Note: the PDK is modified. The flow below ran on ASAP7 with modified .lib files, in which the cells' delays, pin capacitances and power were randomly rescaled. The results are therefore not those of the original ASAP7. The other PDK files (.lef, .gds, wire RC) are unchanged.

File: config.mk
export PLATFORM = asap7
export DESIGN_NAME = dreg_pipe_flat
export DESIGN_NICKNAME = d
export VERILOG_FILES = /design/src/rtl/dreg_pipe_pkg.sv /design/src/rtl/dti.sv /design/src/rtl/dreg_pipe_stage.sv /design/src/rtl/dreg_pipe.sv /design/src/flat_wrapper.sv
export SDC_FILE = /design/constraint.sdc
export NUM_CORES = 1
export LEC_CHECK = 0
export ABC_AREA = 1
export BUFFER_PORTS_ARGS = -buffer_cell BUFx4_ASAP7_75t_R
export CAP_MARGIN = 30
export CORE_MARGIN = 1
export CORE_UTILIZATION = 57
export CORNER = WC
export CTS_BUF_LIST = BUFx8_ASAP7_75t_R
export DETAILED_ROUTE_END_ITERATION = 10
export PLACE_DENSITY = 0.85
export SLEW_MARGIN = 15
export SYNTH_ARGS = -nofsm -noshare
export SYNTH_HDL_FRONTEND = slang
export SYNTH_SLANG_ARGS = --single-unit
export WC_NLDM_LIB_FILES = /design/modified/asap7sc7p5t_AO_RVT_SS_nldm_211120.lib /design/modified/asap7sc7p5t_INVBUF_RVT_SS_nldm_220122.lib /design/modified/asap7sc7p5t_OA_RVT_SS_nldm_211120.lib /design/modified/asap7sc7p5t_SIMPLE_RVT_SS_nldm_211120.lib /design/modified/asap7sc7p5t_SEQ_RVT_SS_nldm_220123.lib
File: constraint.sdc
# times in ps, capacitances in fF
create_clock -name clk -period 380 [get_ports clk]
set_input_delay 0 -clock clk [delete_from_list [all_inputs] [get_ports clk]]
set_output_delay 0 -clock clk [all_outputs]
set_load 0.5 [all_outputs]
File: src/rtl/dreg_pipe_pkg.sv
// Shared types and helpers for the dreg_pipe registered pipeline.
package dreg_pipe_pkg;

    typedef enum logic {
        SKID_NONE = 1'b0,
        SKID_IN   = 1'b1
    } skid_mode_e;

    // Width of the token counter: holds 0 .. depth+1 (stages plus skid entry).
    function automatic int cnt_w(input int depth);
        return $clog2(depth + 2);
    endfunction

endpackage

File: src/rtl/dti.sv
// Valid/ready data transfer interface used by the pipeline ports.
interface dti #(
    parameter int W = 16
) ();
    logic [W-1:0] data;
    logic         valid;
    logic         ready;

    modport producer (output data, output valid, input ready);
    modport consumer (input data, input valid, output ready);
endinterface

File: src/rtl/dreg_pipe_stage.sv
// One bubble-collapsing register stage: accepts whenever empty or when its
// downstream neighbour can accept.
module dreg_pipe_stage #(
    parameter int             W          = 16,
    parameter bit             INIT_VALID = 1'b0,
    parameter logic [W-1:0]   INIT       = '0
) (
    input  logic         clk,
    input  logic         rst,
    input  logic         v_up,
    input  logic [W-1:0] d_up,
    input  logic         rdy_dn,
    output logic         v,
    output logic [W-1:0] d,
    output logic         rdy
);

    assign rdy = !v | rdy_dn;

    // Stage register: load from upstream when ready, otherwise hold.
    always_ff @(posedge clk) begin
        if (!rst) begin
            v <= INIT_VALID;
            d <= INIT;
        end else if (rdy) begin
            v <= v_up;
            d <= d_up;
        end
    end

endmodule

File: src/rtl/dreg_pipe.sv
// Multi-stage registered valid/ready pipeline with optional input skid entry.
module dreg_pipe
    import dreg_pipe_pkg::*;
#(
    parameter int             DIN        = 16,
    parameter int             DEPTH      = 2,
    parameter logic [DIN-1:0] INIT       = '0,
    parameter int             INIT_VALID = 0,
    parameter int             SKID       = 0
) (
    input  logic                    clk,
    input  logic                    rst,
    dti.consumer                    din,
    dti.producer                    dout,
    output logic [cnt_w(DEPTH)-1:0] count
);

    localparam skid_mode_e MODE = (SKID != 0) ? SKID_IN : SKID_NONE;
    localparam int         CW   = cnt_w(DEPTH);

    logic             src_v;
    logic [DIN-1:0]   src_d;
    logic             rdy0;
    logic             sv_q;
    logic [DEPTH-1:0] v_all;

    // Each stage lives in its own scope so the ready chain is a series of
    // distinct nets rather than one self-referencing vector.
    for (genvar i = 0; i < DEPTH; i++) begin : g_stage
        logic           v_up;
        logic           rdy_dn;
        logic           v;
        logic           rdy;
        logic [DIN-1:0] d_up;
        logic [DIN-1:0] d;

        if (i == 0) begin : g_first
            assign v_up = src_v;
            assign d_up = src_d;
        end else begin : g_next
            assign v_up = g_stage[i-1].v;
            assign d_up = g_stage[i-1].d;
        end

        if (i == DEPTH - 1) begin : g_last
            assign rdy_dn = dout.ready;
        end else begin : g_inner
            assign rdy_dn = g_stage[i+1].rdy;
        end

        dreg_pipe_stage #(
            .W          (DIN),
            .INIT_VALID (i >= DEPTH - INIT_VALID),
            .INIT       (INIT)
        ) u_stage (
            .clk    (clk),
            .rst    (rst),
            .v_up   (v_up),
            .d_up   (d_up),
            .rdy_dn (rdy_dn),
            .v      (v),
            .d      (d),
            .rdy    (rdy)
        );

        assign v_all[i] = v;
    end

    assign rdy0       = g_stage[0].rdy;
    assign dout.valid = g_stage[DEPTH-1].v;
    assign dout.data  = g_stage[DEPTH-1].d;

    if (MODE == SKID_IN) begin : g_skid
        logic [DIN-1:0] sd_q;

        // Skid flag: set when an accepted token cannot enter stage 0, cleared
        // once stage 0 takes it.
        always_ff @(posedge clk) begin
            if (!rst) begin
                sv_q <= 1'b0;
            end else if (sv_q) begin
                if (rdy0) sv_q <= 1'b0;
            end else if (din.valid && !rdy0) begin
                sv_q <= 1'b1;
            end
        end

        // Skid data: captured alongside the flag; contents irrelevant when empty.
        always_ff @(posedge clk) begin
            if (!sv_q && din.valid && !rdy0) sd_q <= din.data;
        end

        assign din.ready = !sv_q;
        assign src_v     = sv_q | din.valid;
        assign src_d     = sv_q ? sd_q : din.data;
    end else begin : g_direct
        assign sv_q      = 1'b0;
        assign din.ready = rdy0;
        assign src_v     = din.valid;
        assign src_d     = din.data;
    end

    // Popcount keeps the occupancy consistent with stage state by construction.
    assign count = CW'($countones(v_all)) + CW'(sv_q);

endmodule

File: src/flat_wrapper.sv
// flat-port wrapper written by rule: the top's interface ports become plain ports
module dreg_pipe_flat import dreg_pipe_pkg::*;
#(
    parameter int             DIN        = 16,
    parameter int             DEPTH      = 2,
    parameter logic [DIN-1:0] INIT       = '0,
    parameter int             INIT_VALID = 0,
    parameter int             SKID       = 0
)
  (clk, rst, count, din_data, din_valid, din_ready, dout_data, dout_valid, dout_ready);
  dti din_i ();
  dti dout_i ();
  input  logic clk;
  input  logic rst;
  output logic [cnt_w(DEPTH)-1:0] count;
  input wire logic [$bits(din_i.data)-1:0] din_data;
  input wire logic [$bits(din_i.valid)-1:0] din_valid;
  output wire logic [$bits(din_i.ready)-1:0] din_ready;
  output wire logic [$bits(dout_i.data)-1:0] dout_data;
  output wire logic [$bits(dout_i.valid)-1:0] dout_valid;
  input wire logic [$bits(dout_i.ready)-1:0] dout_ready;
  assign din_i.data = din_data;
  assign din_i.valid = din_valid;
  assign din_ready = din_i.ready;
  assign dout_data = dout_i.data;
  assign dout_valid = dout_i.valid;
  assign dout_i.ready = dout_ready;
  dreg_pipe #(.DIN(DIN), .DEPTH(DEPTH), .INIT(INIT), .INIT_VALID(INIT_VALID), .SKID(SKID)) u_core (.clk(clk), .rst(rst), .din(din_i), .dout(dout_i), .count(count));
endmodule
File: asap7_excerpts/config.mk
# From asap7/config.mk (excerpt)
# The design's config.mk overrides what is set with ?=.
export DONT_USE_CELLS          = *x1p*_ASAP7* *xp*_ASAP7*
export DONT_USE_CELLS          += SDF* ICG*
export PLACE_DENSITY ?= 0.60
export MIN_ROUTING_LAYER       ?= M2
export MIN_CLK_ROUTING_LAYER   ?= M4
export MAX_ROUTING_LAYER       ?= M7
File: asap7_excerpts/tech.lef
# From asap7/lef/asap7_tech_1x_201209.lef (excerpt)
LAYER M1
  TYPE ROUTING ;
  DIRECTION VERTICAL ;
  PITCH 0.036 ;
  WIDTH 0.018 ;
END M1
LAYER M2
  TYPE ROUTING ;
  DIRECTION HORIZONTAL ;
  WIDTH 0.018 ;
  PITCH 0.045 0.036 ;
END M2
LAYER M3
  TYPE ROUTING ;
  DIRECTION VERTICAL ;
  PITCH 0.036 ;
  WIDTH 0.018 ;
END M3
LAYER M4
  TYPE ROUTING ;
  DIRECTION HORIZONTAL ;
  PITCH 0.048 ;
  WIDTH 0.024 ;
END M4
LAYER M5
  TYPE ROUTING ;
  DIRECTION VERTICAL ;
  PITCH 0.048 ;
  WIDTH 0.024 ;
END M5
LAYER M6
  TYPE ROUTING ;
  DIRECTION HORIZONTAL ;
  PITCH 0.064 ;
  WIDTH 0.032 ;
END M6
LAYER M7
  TYPE ROUTING ;
  DIRECTION VERTICAL ;
  PITCH 0.064 ;
  WIDTH 0.032 ;
  TYPE ROUTING ;
  DIRECTION VERTICAL ;
END M7
# From asap7/lef/asap7sc7p5t_28_R_1x_220121a.lef (excerpt)
SITE asap7sc7p5t
  CLASS CORE ;
  SIZE 0.054 BY 0.270 ;
END asap7sc7p5t
File: asap7_excerpts/setRC.tcl
# From asap7/setRC.tcl (excerpt)
# kohm/um and fF/um, for estimates until the routed wires are extracted.
set_layer_rc -layer M2 -resistance 4.62311E-02 -capacitance 1.84542E-01
set_layer_rc -layer M3 -resistance 3.63251E-02 -capacitance 1.53955E-01
set_layer_rc -layer M4 -resistance 2.03083E-02 -capacitance 1.89434E-01
set_layer_rc -layer M5 -resistance 1.93005E-02 -capacitance 1.71593E-01
set_layer_rc -layer M6 -resistance 1.18619E-02 -capacitance 1.76146E-01
set_layer_rc -layer M7 -resistance 1.25311E-02 -capacitance 1.47030E-01
set_wire_rc -signal -resistance 3.23151E-02 -capacitance 1.73323E-01
set_wire_rc -clock -resistance 5.13971E-02 -capacitance 1.44549E-01
File: asap7_excerpts/modified/cells.lib
/* modified .lib (not the original values) */
/* Excerpt of the modified library that the flow read. Cells: for some kinds of gate, the type with
   the most instances after synthesis (run 1). Some cells of the worst setup path after layout (run
   1) are included. Delay tables are given for some arcs of that path, cut to the rows and columns
   near its slews and loads. Further tables are examples, with their first few index points only.
   All files have the units and conditions of the first. Everything else is left out. */
/* /design/modified/asap7sc7p5t_AO_RVT_SS_nldm_211120.lib (modified) */
library (asap7sc7p5t_AO_RVT_SS_nldm_211120) {
  delay_model : table_lookup;
  capacitive_load_unit (1,ff);
  leakage_power_unit : "1pW";
  time_unit : "1ps";
  voltage_unit : "1V";
  nom_voltage : 0.63;
  lu_table_template (delay_template_7x7_x1) {
    variable_1 : input_net_transition;
    variable_2 : total_output_net_capacitance;
  }
  power_lut_template (power_template_7x7_x1) {
    variable_1 : input_transition_time;
    variable_2 : total_output_net_capacitance;
  }
  cell (AOI21x1_ASAP7_75t_R) {
    area : 0.11664;
    leakage_power () {
      value : 976.736;
    }
    pin (Y) {
      direction : output;
      function : "(!A1 * !B) + (!A2 * !B)";
      max_capacitance : 23.04;
      timing () {
        related_pin : "A1";
        timing_sense : negative_unate;
        timing_type : combinational;
        cell_rise (delay_template_7x7_x1) {
          index_1 ("5, 10");
          index_2 ("0.36, 0.72, 1.44");
          values ( \
            "11.8036, 14.2126, 18.8511", \
            "12.9687, 15.3953, 20.1009" \
          );
        }
      }
      internal_power () {
        related_pin : "B";
        when : "(!A1 * !A2)";
        rise_power (power_template_7x7_x1) {
          index_1 ("5, 10, 20");
          index_2 ("0.36, 0.72");
          values ( \
            "0.108352, 0.109679", \
            "0.106485, 0.107188", \
            "0.10433, 0.105022" \
          );
        }
      }
    }
    pin (A1) {
      direction : input;
      capacitance : 1.15298;
    }
    pin (A2) {
      direction : input;
      capacitance : 0.991594;
    }
    pin (B) {
      direction : input;
      capacitance : 1.19431;
    }
  }
}
/* /design/modified/asap7sc7p5t_INVBUF_RVT_SS_nldm_220122.lib (modified) */
library (asap7sc7p5t_INVBUF_RVT_SS_nldm_211120) {
  lu_table_template (delay_template_7x7_x1) {
    variable_1 : input_net_transition;
    variable_2 : total_output_net_capacitance;
  }
  cell (BUFx12f_ASAP7_75t_R) {
    area : 0.26244;
    leakage_power () {
      value : 7128.7;
    }
    pin (Y) {
      direction : output;
      function : "A";
      max_capacitance : 368.64;
    }
    pin (A) {
      direction : input;
      capacitance : 1.71887;
    }
  }
  cell (BUFx4_ASAP7_75t_R) {
    area : 0.10206;
    pin (Y) {
      direction : output;
      function : "A";
      max_capacitance : 184.32;
      timing () {
        related_pin : "A";
        timing_sense : positive_unate;
        timing_type : combinational;
        cell_fall (delay_template_7x7_x1) {
          index_1 ("40, 80, 160");
          index_2 ("2.88, 5.76");
          values ( \
            "49.1763, 54.3471", \
            "62.2411, 67.5042", \
            "81.1244, 86.984" \
          );
        }
      }
    }
    pin (A) {
      direction : input;
      capacitance : 0.403994;
    }
  }
  cell (BUFx6f_ASAP7_75t_R) {
    area : 0.1458;
    pin (Y) {
      direction : output;
      function : "A";
      max_capacitance : 184.32;
      timing () {
        related_pin : "A";
        timing_sense : positive_unate;
        timing_type : combinational;
        cell_rise (delay_template_7x7_x1) {
          index_1 ("40, 80, 160");
          index_2 ("11.52, 23.04, 46.08, 92.16");
          values ( \
            "40.5809, 52.5134, 75.982, 122.68", \
            "49.5809, 61.56, 85.0773, 131.718", \
            "62.3801, 74.3972, 97.8662, 144.471" \
          );
        }
      }
    }
    pin (A) {
      direction : input;
      capacitance : 0.8842;
    }
  }
  cell (INVx1_ASAP7_75t_R) {
    area : 0.04374;
    leakage_power () {
      value : 318.221;
    }
    pin (Y) {
      direction : output;
      function : "!A";
      max_capacitance : 46.08;
      timing () {
        related_pin : "A";
        timing_sense : negative_unate;
        timing_type : combinational;
        cell_rise (delay_template_7x7_x1) {
          index_1 ("5, 10");
          index_2 ("0.72, 1.44, 2.88");
          values ( \
            "9.63795, 14.1846, 23.1623", \
            "11.3543, 15.9323, 24.9204" \
          );
        }
      }
    }
    pin (A) {
      direction : input;
      capacitance : 0.520889;
    }
  }
}
/* /design/modified/asap7sc7p5t_OA_RVT_SS_nldm_211120.lib (modified) */
library (asap7sc7p5t_OA_RVT_SS_nldm_211120) {
  lu_table_template (delay_template_7x7_x1) {
    variable_1 : input_net_transition;
    variable_2 : total_output_net_capacitance;
  }
  cell (OAI21x1_ASAP7_75t_R) {
    area : 0.11664;
    leakage_power () {
      value : 992.789;
    }
    pin (Y) {
      direction : output;
      function : "(!A1 * !A2) + (!B)";
      max_capacitance : 46.08;
      timing () {
        related_pin : "A1";
        timing_sense : negative_unate;
        timing_type : combinational;
        cell_rise (delay_template_7x7_x1) {
          index_1 ("5, 10");
          index_2 ("0.72, 1.44");
          values ( \
            "14.961, 19.5904", \
            "16.3577, 20.9651" \
          );
        }
      }
    }
    pin (A1) {
      direction : input;
      capacitance : 0.781462;
    }
    pin (A2) {
      direction : input;
      capacitance : 0.664519;
    }
    pin (B) {
      direction : input;
      capacitance : 0.887346;
    }
  }
}
/* /design/modified/asap7sc7p5t_SIMPLE_RVT_SS_nldm_211120.lib (modified) */
library (asap7sc7p5t_SIMPLE_RVT_SS_nldm_211120) {
  lu_table_template (delay_template_7x7_x1) {
    variable_1 : input_net_transition;
    variable_2 : total_output_net_capacitance;
  }
  power_lut_template (power_template_7x7_x1) {
    variable_1 : input_transition_time;
    variable_2 : total_output_net_capacitance;
  }
  cell (AND3x2_ASAP7_75t_R) {
    area : 0.10206;
    leakage_power () {
      value : 1226.81;
    }
    pin (Y) {
      direction : output;
      function : "(A * B * C)";
      max_capacitance : 92.16;
      timing () {
        related_pin : "A";
        timing_sense : positive_unate;
        timing_type : combinational;
        cell_rise (delay_template_7x7_x1) {
          index_1 ("5, 10, 20");
          index_2 ("1.44, 2.88, 5.76");
          values ( \
            "40.5274, 47.342, 58.753", \
            "41.8802, 48.7031, 60.2283", \
            "44.6433, 51.4628, 62.8604" \
          );
        }
      }
    }
    pin (A) {
      direction : input;
      capacitance : 0.619317;
    }
    pin (B) {
      direction : input;
      capacitance : 0.575715;
    }
    pin (C) {
      direction : input;
      capacitance : 0.612711;
    }
  }
  cell (NAND2x1_ASAP7_75t_R) {
    area : 0.08748;
    leakage_power () {
      value : 438.557;
    }
    pin (Y) {
      direction : output;
      function : "(!A) + (!B)";
      max_capacitance : 46.08;
      timing () {
        related_pin : "B";
        timing_sense : negative_unate;
        timing_type : combinational;
        cell_fall (delay_template_7x7_x1) {
          index_1 ("40, 80, 160");
          index_2 ("1.44, 2.88");
          values ( \
            "21.5274, 29.0622", \
            "27.9955, 38.4145", \
            "36.1302, 50.4395" \
          );
        }
      }
      internal_power () {
        related_pin : "B";
        rise_power (power_template_7x7_x1) {
          index_1 ("5, 10");
          index_2 ("0.72, 1.44, 2.88");
          values ( \
            "0.0913521, 0.0942094, 0.096288", \
            "0.0876002, 0.091178, 0.093656" \
          );
        }
      }
    }
    pin (A) {
      direction : input;
      capacitance : 0.971144;
    }
    pin (B) {
      direction : input;
      capacitance : 0.970666;
    }
  }
  cell (NOR2x2_ASAP7_75t_R) {
    area : 0.1458;
    leakage_power () {
      value : 1298.43;
    }
    pin (Y) {
      direction : output;
      function : "(!A * !B)";
      max_capacitance : 92.16;
      timing () {
        related_pin : "A";
        timing_sense : negative_unate;
        timing_type : combinational;
        cell_rise (delay_template_7x7_x1) {
          index_1 ("40, 80");
          index_2 ("1.44, 2.88");
          values ( \
            "29.1669, 36.6073", \
            "35.1887, 44.6512" \
          );
        }
      }
    }
    pin (A) {
      direction : input;
      capacitance : 2.02735;
    }
    pin (B) {
      direction : input;
      capacitance : 2.15849;
    }
  }
  cell (XOR2x2_ASAP7_75t_R) {
    area : 0.16038;
    leakage_power () {
      value : 2633.22;
    }
    pin (Y) {
      direction : output;
      function : "(A * !B) + (!A * B)";
      max_capacitance : 92.16;
      timing () {
        related_pin : "A";
        timing_sense : positive_unate;
        timing_type : combinational;
        when : "!B";
        cell_rise (delay_template_7x7_x1) {
          index_1 ("5, 10, 20");
          index_2 ("1.44, 2.88");
          values ( \
            "30.4528, 36.0815", \
            "31.7956, 37.4123", \
            "34.1087, 39.7252" \
          );
        }
      }
    }
    pin (A) {
      direction : input;
      capacitance : 0.762529;
    }
    pin (B) {
      direction : input;
      capacitance : 0.81104;
    }
  }
}
/* /design/modified/asap7sc7p5t_SEQ_RVT_SS_nldm_220123.lib (modified) */
library (asap7sc7p5t_SEQ_RVT_SS_nldm_220123) {
  lu_table_template (delay_template_7x7) {
    variable_1 : input_net_transition;
    variable_2 : total_output_net_capacitance;
  }
  power_lut_template (passive_power_template_7x1) {
    variable_1 : input_transition_time;
  }
  cell (DFFHQNx1_ASAP7_75t_R) {
    area : 0.2916;
    leakage_power () {
      value : 2424.14;
    }
    pin (QN) {
      direction : output;
      function : "IQN";
      max_capacitance : 46.08;
    }
    pin (CLK) {
      direction : input;
      capacitance : 0.410907;
      internal_power () {
        when : "(!D * !QN)";
        fall_power (passive_power_template_7x1) {
          index_1 ("5, 10");
          values ( \
            "0.370068, 0.368343" \
          );
        }
      }
    }
    pin (D) {
      direction : input;
      capacitance : 0.482748;
    }
    ff (IQN,IQNN) {
      clocked_on : "CLK";
      next_state : "!D";
    }
  }
  cell (DFFHQNx2_ASAP7_75t_R) {
    area : 0.30618;
    pin (QN) {
      direction : output;
      function : "IQN";
      max_capacitance : 92.16;
      timing () {
        related_pin : "CLK";
        timing_sense : non_unate;
        timing_type : rising_edge;
        cell_fall (delay_template_7x7) {
          index_1 ("10, 20");
          index_2 ("2.88, 5.76, 11.52");
          values ( \
            "106.832, 122.885, 145.668", \
            "110.723, 126.695, 149.511" \
          );
        }
      }
    }
    pin (CLK) {
      direction : input;
      capacitance : 0.412316;
    }
    pin (D) {
      direction : input;
      capacitance : 0.483074;
    }
    ff (IQN,IQNN) {
      clocked_on : "CLK";
      next_state : "!D";
    }
  }
}
# results with the modified .lib
# Use of the excerpt's cells after synthesis (run 1)
# synth_cells_by_type
lib_cell	count	area_um2
INVx1	36	1.575
DFFHQNx1	34	9.914
NAND2x1	33	2.887
AOI21x1	17	1.983
OAI21x1	16	1.866
AND3x2	14	1.429
BUFx12f	4	1.050
XOR2x2	1	0.160
BUFx6f	1	0.146
NOR2x2	1	0.146
types not in the excerpt (10)	31	3.893
total	188	25.048

# Cell delays on the worst setup path of the routed design (run 1)
# With extracted wires. A load is pins plus wire; the timer also models wire resistance, so a delay can differ from the table's value at that load.
# layout_launch
kind	flip-flop to output port
launch_clock_arrival_ps	59.4
# layout_arcs
lib_cell	arc	edge_in_out	wire_delay_in_ps	in_slew_ps	output_load_fF	arc_delay_ps
DFFHQNx2	CLK -> QN	rise -> fall	0.0	18.5	6.57	129.1
NOR2x2	A -> Y	fall -> rise	0.5	75.0	2.47	41.0
BUFx6f	A -> Y	rise -> rise	0.2	46.4	25.46	52.7
NAND2x1	B -> Y	rise -> fall	2.3	69.1	1.70	27.9
BUFx4	A -> Y	fall -> fall	0.1	41.7	0.73	45.9
# layout_capture
arrival_time_ps	359.0
t_required_ps	380.0
setup_slack_ps	21.0

# results with the modified .lib
==> results of run 1 <==
## cell type report
| type | count | area share |
|---|---|---|
| Clock buffer | 5 | 0.0274 |
| Clock inverter | 1 | 0.00183 |
| Inverter | 38 | 0.0548 |
| Multi-Input combinational cell | 103 | 0.361 |
| Sequential cell | 34 | 0.311 |
| Tap cell | 48 | 0.0438 |
| Timing Repair Buffer | 70 | 0.200 |
## synth_stat cells
| master | count | area, µm² |
|---|---|---|
| AND3x1 | 2 | 0.175 |
| AND3x2 | 14 | 1.43 |
| AO21x1 | 1 | 0.0875 |
| AOI21x1 | 17 | 1.98 |
| BUFx12f | 4 | 1.05 |
| BUFx2 | 4 | 0.292 |
| BUFx3 | 3 | 0.262 |
| BUFx4f | 1 | 0.117 |
| BUFx6f | 1 | 0.146 |
| DFFHQNx1 | 34 | 9.91 |
| INVx1 | 36 | 1.57 |
| INVx2 | 1 | 0.0583 |
| INVx5 | 1 | 0.102 |
| NAND2x1 | 33 | 2.89 |
| NAND2x2 | 1 | 0.146 |
| NAND3x1 | 16 | 2.57 |
| NOR2x1 | 1 | 0.0875 |
| NOR2x2 | 1 | 0.146 |
| OAI21x1 | 16 | 1.87 |
| XOR2x2 | 1 | 0.160 |
## repair_timing
item | CTS | global route
hold endpoints to repair | 18 | 0
hold buffers | 25 | 0
gates resized for setup | 1 | 0
endpoints found under the setup margin | 1 | 0
## routing by layer
| metal | vias up | share of wire | global-route usage | wire, µm |
|---|---|---|---|---|
| M1 | 704 | - | - | - |
| M2 | 865 | 0.39 | 0.151 | 162 |
| M3 | 70 | 0.50 | 0.142 | 209 |
| M4 | 20 | 0.070 | 0.0289 | 29 |
| M5 | 0 | 0.036 | 0.0296 | 15 |
| M6 | 0 | 0 | 0 | 0 |
| M7 | - | 0 | 0 | 0 |
## logic make-up after synthesis
kind of cell / Yosys count / synth area share
buf+inv: 51 / 0.144
flops: 34 / 0.396
xor+xnor: 1 / 0.00640
simple gates: 68 / 0.297
compound gates: 34 / 0.157
## flip-flops by register name (all words and copies together) (netlist names)
signal / cells
u_core.g_stage.u_stage.v: 2
u_core.g_stage.u_stage.d: 32
## per-stage QoR
step | setup WS (ps) | total power (W)
2_1_floorplan | 89.9 | 0.0000953
3_3_place_gp | 42.2 | 0.000102
3_5_place_dp | 37.7 | 0.000102
4_1_cts | 19.7 | 0.000151
5_1_grt | 13.8 | 0.000155
6_report | 21.0 | 0.000150
## tightest hold or removal path: stages
cell and delay (ps):
BUFx2 21, BUFx4 35, OAI21x1 12, AOI21x1 12
## worst max-delay path by stage
stage	cells past startpoint	slack (ps)	end
after global placement	4	42	u_core.g_stage[1].u_stage.d[12]$_SDFFE_PN0P_
after CTS	4	20	din_ready
final	4	21	din_ready
after global routing	4	14	din_ready
after floorplan	5	90	u_core.g_stage[1].u_stage.d[11]$_SDFFE_PN0P_
after detailed placement	4	38	u_core.g_stage[1].u_stage.d[14]$_SDFFE_PN0P_
## power by group through the flow
| stage | Clock, W | Combinational (W) | Sequential (W) |
|---|---|---|---|
| after floorplan | 0 | 0.0000180 | 0.0000773 |
| after global placement | 0 | 0.0000241 | 0.0000779 |
| after detailed placement | 0 | 0.0000245 | 0.0000779 |
| after CTS | 0.0000481 | 0.0000269 | 0.0000762 |
| after global routing | 0.0000502 | 0.0000283 | 0.0000765 |
| final | 0.0000473 | 0.0000268 | 0.0000762 |
==> flow_metrics.py, run 1 <==
metrics = {
    "outcome": {
        "outcome": "finished clean",
    },
    "floorplanning": {
        "core_um2": 42.7,
        "start_util": 0.587,
        "chipWidth_um": 8.63,
        "pin_count": 40,
        "rows": 24,
        "die_area_um2": 74.5,
        "die_h_um": 8.63,
    },
    "layout": {
        "final_area_um2": 31.9,
        "n_antenna_cell": 0,
        "drive_gt1_frac": 0.386,
        "layout.cells.most_common": "BUFx4",
        "final-instance-count-excl-fill": 299,
        "seqCellArea_um2": 9.93,
        "nets": 272,
        "syn_to_final_growth_pct": 27.5,
        "utilization": 0.748,
        "num-fill-cells": 211,
        "multi_input_area_um2": 11.5,
        "layout_common_cells": "BUFx4, INVx1, NAND2x1, DFFHQNx1, BUFx2",
    },
    "logic_synthesis": {
        "yosysSeqAreaShare": 0.396,
        "synthDistinctLibCells": 20,
        "ys_ff_latch": 34,
        "ys.warnings.count": 1,
        "syn-cell-area_um2": 25.0,
        "syn_inst": 188,
        "synth_fp_nets": 208,
        "postSynthAreaPerCell_um2": 0.133,
    },
    "route": {
        "drt_first_pass_iters": 3,
        "drt_iter0_drc": 31,
        "ant_nets": 0,
        "drc_errors": 0,
        "wl_per_cell_um": 1.39,
        "vias": 1659,
        "wirelength_um": 417,
        "routed_via_density": 5.55,
    },
    "sta": {
        "max_clock_freq_mhz": 2790,
        "finalHoldViolations": 0,
        "finalClockSkew_ps": 2.18,
        "rsz0062_at_grt": "false",
        "setup_tns_ps": 0,
        "fin_crit_sh": 0.945,
        "worst_pin_slew_ps": 181,
        "finalSetupViolCount": 0,
        "slew_headroom": 0.434,
        "maxSlewViolCount": 0,
        "hold_slack_ps": 0.763,
        "fin_crit_ps": 359,
    },
    "min_path": {
        "min_to": "u_core.g_stage[0].u_stage.d[10]$_SDFFE_PN0P_",
        "whs_path_depth": 4,
        "worstHoldStart": "din_data[10]",
        "min_path_type": "input pin to flop",
    },
    "clock_network": {
        "cts_num_sinks": 34,
        "clk_pin_slew_ps": 19,
        "h-tree-depth": 2,
        "max-clock-path-buffers": 2,
        "cts_tree": "done",
        "numCtsBuffers": 5,
        "cts_setup_buffers": 0,
        "cts-root-buf": "BUFx8",
        "clock_latency_ps": 59,
    },
    "global_route": {
        "grt_pass1_wl_um": 691,
        "grt_pass1_vias": 1604,
        "grt_overflow": 0,
        "grtUsageTotal": 0.0721,
        "grt_max_degree": 22,
    },
    "power": {
        "p_per_area_nw_per_um2": 4700,
        "internal-power_w": 0.000107,
        "clkPwrFrac": 0.315,
        "p_switching_w": 0.0000427,
        "vdd_drop_max_uv": 1940,
        "switching_share": 0.284,
        "pwr-share-seq": 0.507,
        "p_leak_nw": 234,
        "share_comb_of_total_power": 0.178,
    },
    "critical_path": {
        "path_delay_family": "flip-flops",
        "cp_cell_sequence": "NOR2x2 > BUFx6f > NAND2x1 > BUFx4",
        "cp-start-kind": "flop",
        "reg2reg_to": "u_core.g_stage[1].u_stage.d[12]$_SDFFE_PN0P_",
        "crit_type": "flop to output port",
        "worstPathArrival_ps": 359,
        "cpMaxStageDelayCell": "DFFHQNx2",
        "rr_worst_depth": 4,
        "crit_path_end_kind": "output port",
        "path_buf_inv": 2,
        "cp-startpoint": "u_core.g_stage[1].u_stage.v$_SDFFE_PN0P_",
        "worstPathRequired_ps": 380,
        "max_stage_delay_ps": 129,
        "r2r-start": "u_core.g_stage[1].u_stage.v$_SDFFE_PN0P_",
        "critPathMaxFanout": 21,
        "ff2ff_setup_slack_ps": 65,
    },
    "placed_design": {
        "hpwl_um": 284,
        "gp_congestion": 0.481,
        "placed_cell_area_um2": 29.2,
        "place_inst": 268,
        "port_buffers": 39,
    },
    "flow_run": {
        "maxCapViolations": 0,
    },
}
(Power assumes the default switching activity.)
==> run 2: changes to the inputs <==
--- a/config.mk
+++ b/config.mk
@@ -13,6 +13,7 @@
 export CORNER = WC
 export CTS_BUF_LIST = BUFx8_ASAP7_75t_R
 export DETAILED_ROUTE_END_ITERATION = 10
+export MAX_ROUTING_LAYER = M5
 export PLACE_DENSITY = 0.85
 export SLEW_MARGIN = 15
 export SYNTH_ARGS = -nofsm -noshare
# results with the modified .lib
==> flow_metrics.py, run 2 (synthesis results as in run 1) <==
metrics = {
    "global_route": {
        "grt_max_degree": 22,
        "grt_overflow": 0,
        "grt_pass1_vias": 1635,
        "grtUsageTotal": 0.0976,
        "grt_pass1_wl_um": 719,
    },
    "layout": {
        "nets": 280,
        "layout.cells.most_common": "BUFx4",
        "regMostFlops": "u_core.g_stage.u_stage.d",
        "final-instance-count-excl-fill": 309,
        "n_antenna_cell": 0,
        "largest_register_ffs": 32,
        "syn_to_final_growth_pct": 30.3,
        "reg.largest.list": "u_core.g_stage.u_stage.d (32), u_core.g_stage.u_stage.v (2)",
        "utilization": 0.765,
        "num-fill-cells": 218,
        "drive_gt1_frac": 0.410,
        "layout_common_cells": "BUFx4, INVx1, NAND2x1, BUFx2, DFFHQNx1",
    },
    "floorplanning": {
        "die_h_um": 8.63,
        "rows": 24,
        "pin_count": 40,
        "core_um2": 42.7,
        "die_area_um2": 74.5,
        "start_util": 0.587,
        "chipWidth_um": 8.63,
    },
    "route": {
        "ant_nets": 0,
        "wirelength_um": 422,
        "drt_iter0_drc": 11,
        "wl_m4_um": 29,
        "vias": 1705,
        "wl_m2_um": 167,
        "drt_first_pass_iters": 2,
        "wl_per_cell_um": 1.37,
        "drc_errors": 0,
        "wl_m3_um": 205,
        "routed_via_density": 5.52,
    },
    "clock_network": {
        "numCtsBuffers": 5,
        "max-clock-path-buffers": 2,
        "cts_tree": "done",
        "clk_pin_slew_ps": 20,
        "cts_num_sinks": 34,
        "cts_setup_buffers": 0,
        "clock_latency_ps": 60,
        "h-tree-depth": 2,
        "cts-root-buf": "BUFx8",
    },
    "critical_path": {
        "worstPathArrival_ps": 360,
        "crit_type": "flop to output port",
        "cp-start-kind": "flop",
        "crit_path_end_kind": "output port",
        "worstPathRequired_ps": 380,
        "critPathMaxFanout": 21,
    },
    "flow_run": {
        "maxCapViolations": 0,
    },
    "sta": {
        "worst_pin_slew_ps": 180,
        "setup_tns_ps": 0,
        "hold_slack_ps": 1.62,
        "finalHoldViolations": 0,
        "fin_crit_ps": 360,
        "finalSetupViolCount": 0,
        "rsz0062_at_grt": "false",
        "finalClockSkew_ps": 2.25,
        "slew_headroom": 0.437,
        "max_clock_freq_mhz": 2780,
        "maxSlewViolCount": 0,
        "fin_crit_sh": 0.947,
    },
    "power": {
        "p_leak_nw": 239,
        "vdd_drop_max_uv": 1630,
        "total_power_w": 0.000155,
        "p_per_area_nw_per_um2": 4740,
    },
    "placed_design": {
        "hpwl_um": 282,
        "gp_congestion": 0.517,
        "port_buffers": 39,
        "place_inst": 268,
    },
    "outcome": {
        "outcome": "finished clean",
    },
    "min_path": {
        "min_path_type": "input pin to flop",
    },
}
## run 2: cell count changes in the layout (fill, tap and decap cells not counted), sizes merged
| cell | delta |
|---|---|
| BUF | +8 |
| INV | +2 |
## run 2: layer usage
metal | GRT usage | share of wire | up-vias
M7 | - | 0 | -
M6 | - | 0 | 0
M5 | 0.0285 | 0.045 | 0
M4 | 0.0316 | 0.069 | 28
M3 | 0.149 | 0.49 | 72
M2 | 0.157 | 0.40 | 883
M1 | - | - | 722
## run 2: layout make-up
cell class | count | area (µm²) | area share
tap | 48 | 1.40 | 0.0429
timing repair buffer | 78 | 6.97 | 0.213
multi-input combinational | 103 | 11.5 | 0.353
clock inverter | 3 | 0.190 | 0.00581
inverter | 38 | 1.75 | 0.0536
sequential | 34 | 9.93 | 0.304
clock buffer | 5 | 0.875 | 0.0268
## run 2: report_power, final
part / total, W / switching, W / internal [W] / leakage (nW)
Combinational: 0.0000274 / 0.0000154 / 0.0000119 / 154
Sequential: 0.0000761 / 0.00000359 / 0.0000725 / 73.8
Clock: 0.0000511 / 0.0000271 / 0.0000240 / 11.5
## run 2: metrics by stage
step	worst slack [ps]	area (µm²)
floorplan	89.9	25.0
global placement	41.9	29.2
CTS	19.7	32.6
finish	20.0	32.6
detailed placement	37.1	29.2
global route	11.6	32.6
## run 2: critical path: stages (launching register included)
cell      delay (ps)
DFFHQNx2         130
NOR2x2            42
BUFx6f            54
NAND2x1           27
BUFx4             45
## run 2: what timing repair did
action                                 in CTS  in global routing
setup endpoints to repair                   1                  0
hold buffers                               33                  0
endpoints found under the hold margin      19                  0
gates resized for setup                     1                  0
## run 2: path summary, 6_finish.rpt
kind,from,slack [ps],cells past startpoint,endpoint
max,u_core.g_stage[1].u_stage.v$_SDFFE_PN0P_,20,4,din_ready
min,din_valid,2,4,u_core.g_stage[0].u_stage.v$_SDFFE_PN0P_
max reg2reg,u_core.g_stage[1].u_stage.v$_SDFFE_PN0P_,65,4,u_core.g_stage[1].u_stage.d[7]$_SDFFE_PN0P_
min reg2reg,u_core.g_stage[0].u_stage.d[15]$_SDFFE_PN0P_,101,2,u_core.g_stage[1].u_stage.d[15]$_SDFFE_PN0P_
==> run 3: changes to the inputs <==
--- a/config.mk
+++ b/config.mk
@@ -8,13 +8,15 @@
 export ABC_AREA = 1
 export BUFFER_PORTS_ARGS = -buffer_cell BUFx4_ASAP7_75t_R
 export CAP_MARGIN = 30
+export CELL_PAD_IN_SITES_DETAIL_PLACEMENT = 1
+export CELL_PAD_IN_SITES_GLOBAL_PLACEMENT = 1
 export CORE_MARGIN = 1
-export CORE_UTILIZATION = 57
+export CORE_UTILIZATION = 44
 export CORNER = WC
 export CTS_BUF_LIST = BUFx8_ASAP7_75t_R
 export DETAILED_ROUTE_END_ITERATION = 10
 export MAX_ROUTING_LAYER = M5
-export PLACE_DENSITY = 0.85
+export PLACE_DENSITY = 0.84
 export SLEW_MARGIN = 15
 export SYNTH_ARGS = -nofsm -noshare
 export SYNTH_HDL_FRONTEND = slang
# results with the modified .lib
==> flow_metrics.py, run 3 (synthesis results as in run 1) <==
metrics = {
    "floorplanning": {
        "die_area_um2": 91.1,
        "pin_count": 40,
        "rows": 27,
        "chipWidth_um": 9.55,
        "core_um2": 54.7,
        "die_h_um": 9.55,
        "start_util": 0.458,
    },
    "sta": {
        "setup_tns_ps": 0,
        "finalHoldViolations": 0,
        "worst_pin_slew_ps": 182,
        "fin_crit_ps": 322,
        "finalClockSkew_ps": 2.25,
        "finalSetupViolCount": 0,
        "final.setup.worst_slack_ps": 58.4,
        "maxSlewViolCount": 0,
        "fin_crit_sh": 0.846,
        "max_clock_freq_mhz": 3110,
        "slew_headroom": 0.431,
        "rsz0062_at_grt": "false",
    },
    "route": {
        "wl_per_cell_um": 1.46,
        "ant_nets": 0,
        "wl_m2_um": 188,
        "drt_iter0_drc": 60,
        "wl_m3_um": 215,
        "wirelength_um": 460,
        "drt_first_pass_iters": 3,
        "drc_errors": 0,
        "routed_via_density": 5.45,
        "wl_m4_um": 35,
        "vias": 1722,
    },
    "flow_run": {
        "maxCapViolations": 0,
    },
    "placed_design": {
        "port_buffers": 39,
        "gp_congestion": 0.544,
        "hpwl_um": 288,
        "place_ws_ps": 71.6,
    },
    "power": {
        "p_leak_nw": 240,
        "share_comb_of_total_power": 0.181,
        "switching_share": 0.300,
        "clkPwrFrac": 0.331,
        "vdd_drop_max_uv": 1290,
        "internal-power_w": 0.000109,
        "p_switching_w": 0.0000467,
        "pwr-share-seq": 0.488,
        "p_per_area_nw_per_um2": 4720,
    },
    "clock_network": {
        "numCtsBuffers": 5,
        "max-clock-path-buffers": 2,
        "clk_pin_slew_ps": 20,
        "cts_setup_buffers": 0,
        "cts_tree": "done",
        "cts_num_sinks": 34,
        "cts-root-buf": "BUFx8",
        "clock_latency_ps": 60,
        "ctsResizeCount": 0,
        "h-tree-depth": 2,
    },
    "outcome": {
        "outcome": "finished clean",
    },
    "layout": {
        "nets": 281,
        "n_antenna_cell": 0,
        "layout.cells.most_common": "BUFx4",
        "syn_to_final_growth_pct": 31.5,
        "largest_register_ffs": 32,
        "num-fill-cells": 408,
        "drive_gt1_frac": 0.408,
        "reg.largest.list": "u_core.g_stage.u_stage.d (32), u_core.g_stage.u_stage.v (2)",
        "regMostFlops": "u_core.g_stage.u_stage.d",
        "layout_common_cells": "BUFx4, INVx1, BUFx2, DFFHQNx1, NAND2x1",
    },
    "critical_path": {
        "critPathMaxFanout": 18,
        "cp-start-kind": "flop",
        "worstPathArrival_ps": 322,
        "crit_path_end": "din_ready",
        "reg2reg_to": "u_core.g_stage[1].u_stage.d[14]$_SDFFE_PN0P_",
        "cp-startpoint": "u_core.g_stage[1].u_stage.v$_SDFFE_PN0P_",
        "ff2ff_setup_slack_ps": 73,
        "r2r-start": "u_core.g_stage[1].u_stage.v$_SDFFE_PN0P_",
        "crit_path_end_kind": "output port",
        "rr_worst_depth": 6,
        "crit_type": "flop to output port",
        "worstPathRequired_ps": 380,
    },
    "global_route": {
        "grt_pass1_wl_um": 792,
        "grtUsageTotal": 0.0903,
        "grt_max_degree": 23,
        "grt_overflow": 0,
        "grt_pass1_vias": 1796,
    },
    "min_path": {
        "whs_path_depth": 4,
        "min_path_type": "input pin to flop",
    },
}
-- run 3: cell types whose count changed in the layout (fill, tap and decap cells not counted), sizes merged --
cell,previous run,this run
BUF,83,84
-- run 3: worst min path at each step --
stage | startpoint | endpoint | slack, ps
finish | din_valid | u_core.g_stage[0].u_stage.v$_SDFFE_PN0P_ | 2
global placement | din_data[4] | u_core.g_stage[0].u_stage.d[4]$_SDFFE_PN0P_ | 41
floorplan | din_data[0] | u_core.g_stage[0].u_stage.d[0]$_SDFFE_PN0P_ | 3
global route | din_valid | u_core.g_stage[0].u_stage.v$_SDFFE_PN0P_ | 3
CTS | din_valid | u_core.g_stage[0].u_stage.v$_SDFFE_PN0P_ | 2
detailed placement | din_data[12] | u_core.g_stage[0].u_stage.d[12]$_SDFFE_PN0P_ | 41
-- run 3: area by class of cell --
| type | instances | area, µm² | area share |
|---|---|---|---|
| Clock buffer | 5 | 0.875 | 0.0266 |
| Clock inverter | 3 | 0.190 | 0.00575 |
| Timing Repair Buffer | 79 | 7.10 | 0.216 |
| Inverter | 38 | 1.75 | 0.0531 |
| Sequential cell | 34 | 9.91 | 0.301 |
| Tap cell | 54 | 1.57 | 0.0478 |
| Multi-Input combinational cell | 103 | 11.5 | 0.350 |
-- run 3: through the flow --
stage	std cells	util	cell area, µm²	hold WS, ps	power, W
floorplan	188	-	25.0	2.74	0.0000953
CTS	316	0.602	32.9	1.81	0.000157
detailed placement	274	0.537	29.4	40.8	0.000103
global placement	274	0.537	29.4	40.7	0.000102
finish	316	0.602	32.9	2.26	0.000155
global route	316	0.602	32.9	3.01	0.000161
-- run 3: power by group through the flow --
stage	clock network [W]	registers (W)	logic [W]
4_1_cts	0.0000527	0.0000758	0.0000282
3_5_place_dp	0	0.0000777	0.0000249
3_3_place_gp	0	0.0000776	0.0000248
2_1_floorplan	0	0.0000773	0.0000180
6_report	0.0000514	0.0000758	0.0000281
5_1_grt	0.0000545	0.0000761	0.0000300
-- run 3: timing repair --
item,4_1_cts,5_1_grt
hold buffers,34,0
endpoints found under the hold margin,19,0
setup endpoints to repair,0,0
-- run 3: layer usage --
| metal | up-vias | share of wire | track usage |
|---|---|---|---|
| M5 | 0 | 0.043 | 0.0326 |
| M6 | 0 | 0 | - |
| M3 | 69 | 0.47 | 0.134 |
| M1 | 724 | - | - |
| M2 | 905 | 0.41 | 0.147 |
| M7 | - | 0 | - |
| M4 | 24 | 0.076 | 0.0257 |
-- run 3: critical path, stage by stage, from the launching register on --
cell and delay, ps:
DFFHQNx1 100, NOR2x2 38, BUFx6f 46, NAND2x1 30
BUFx4 44
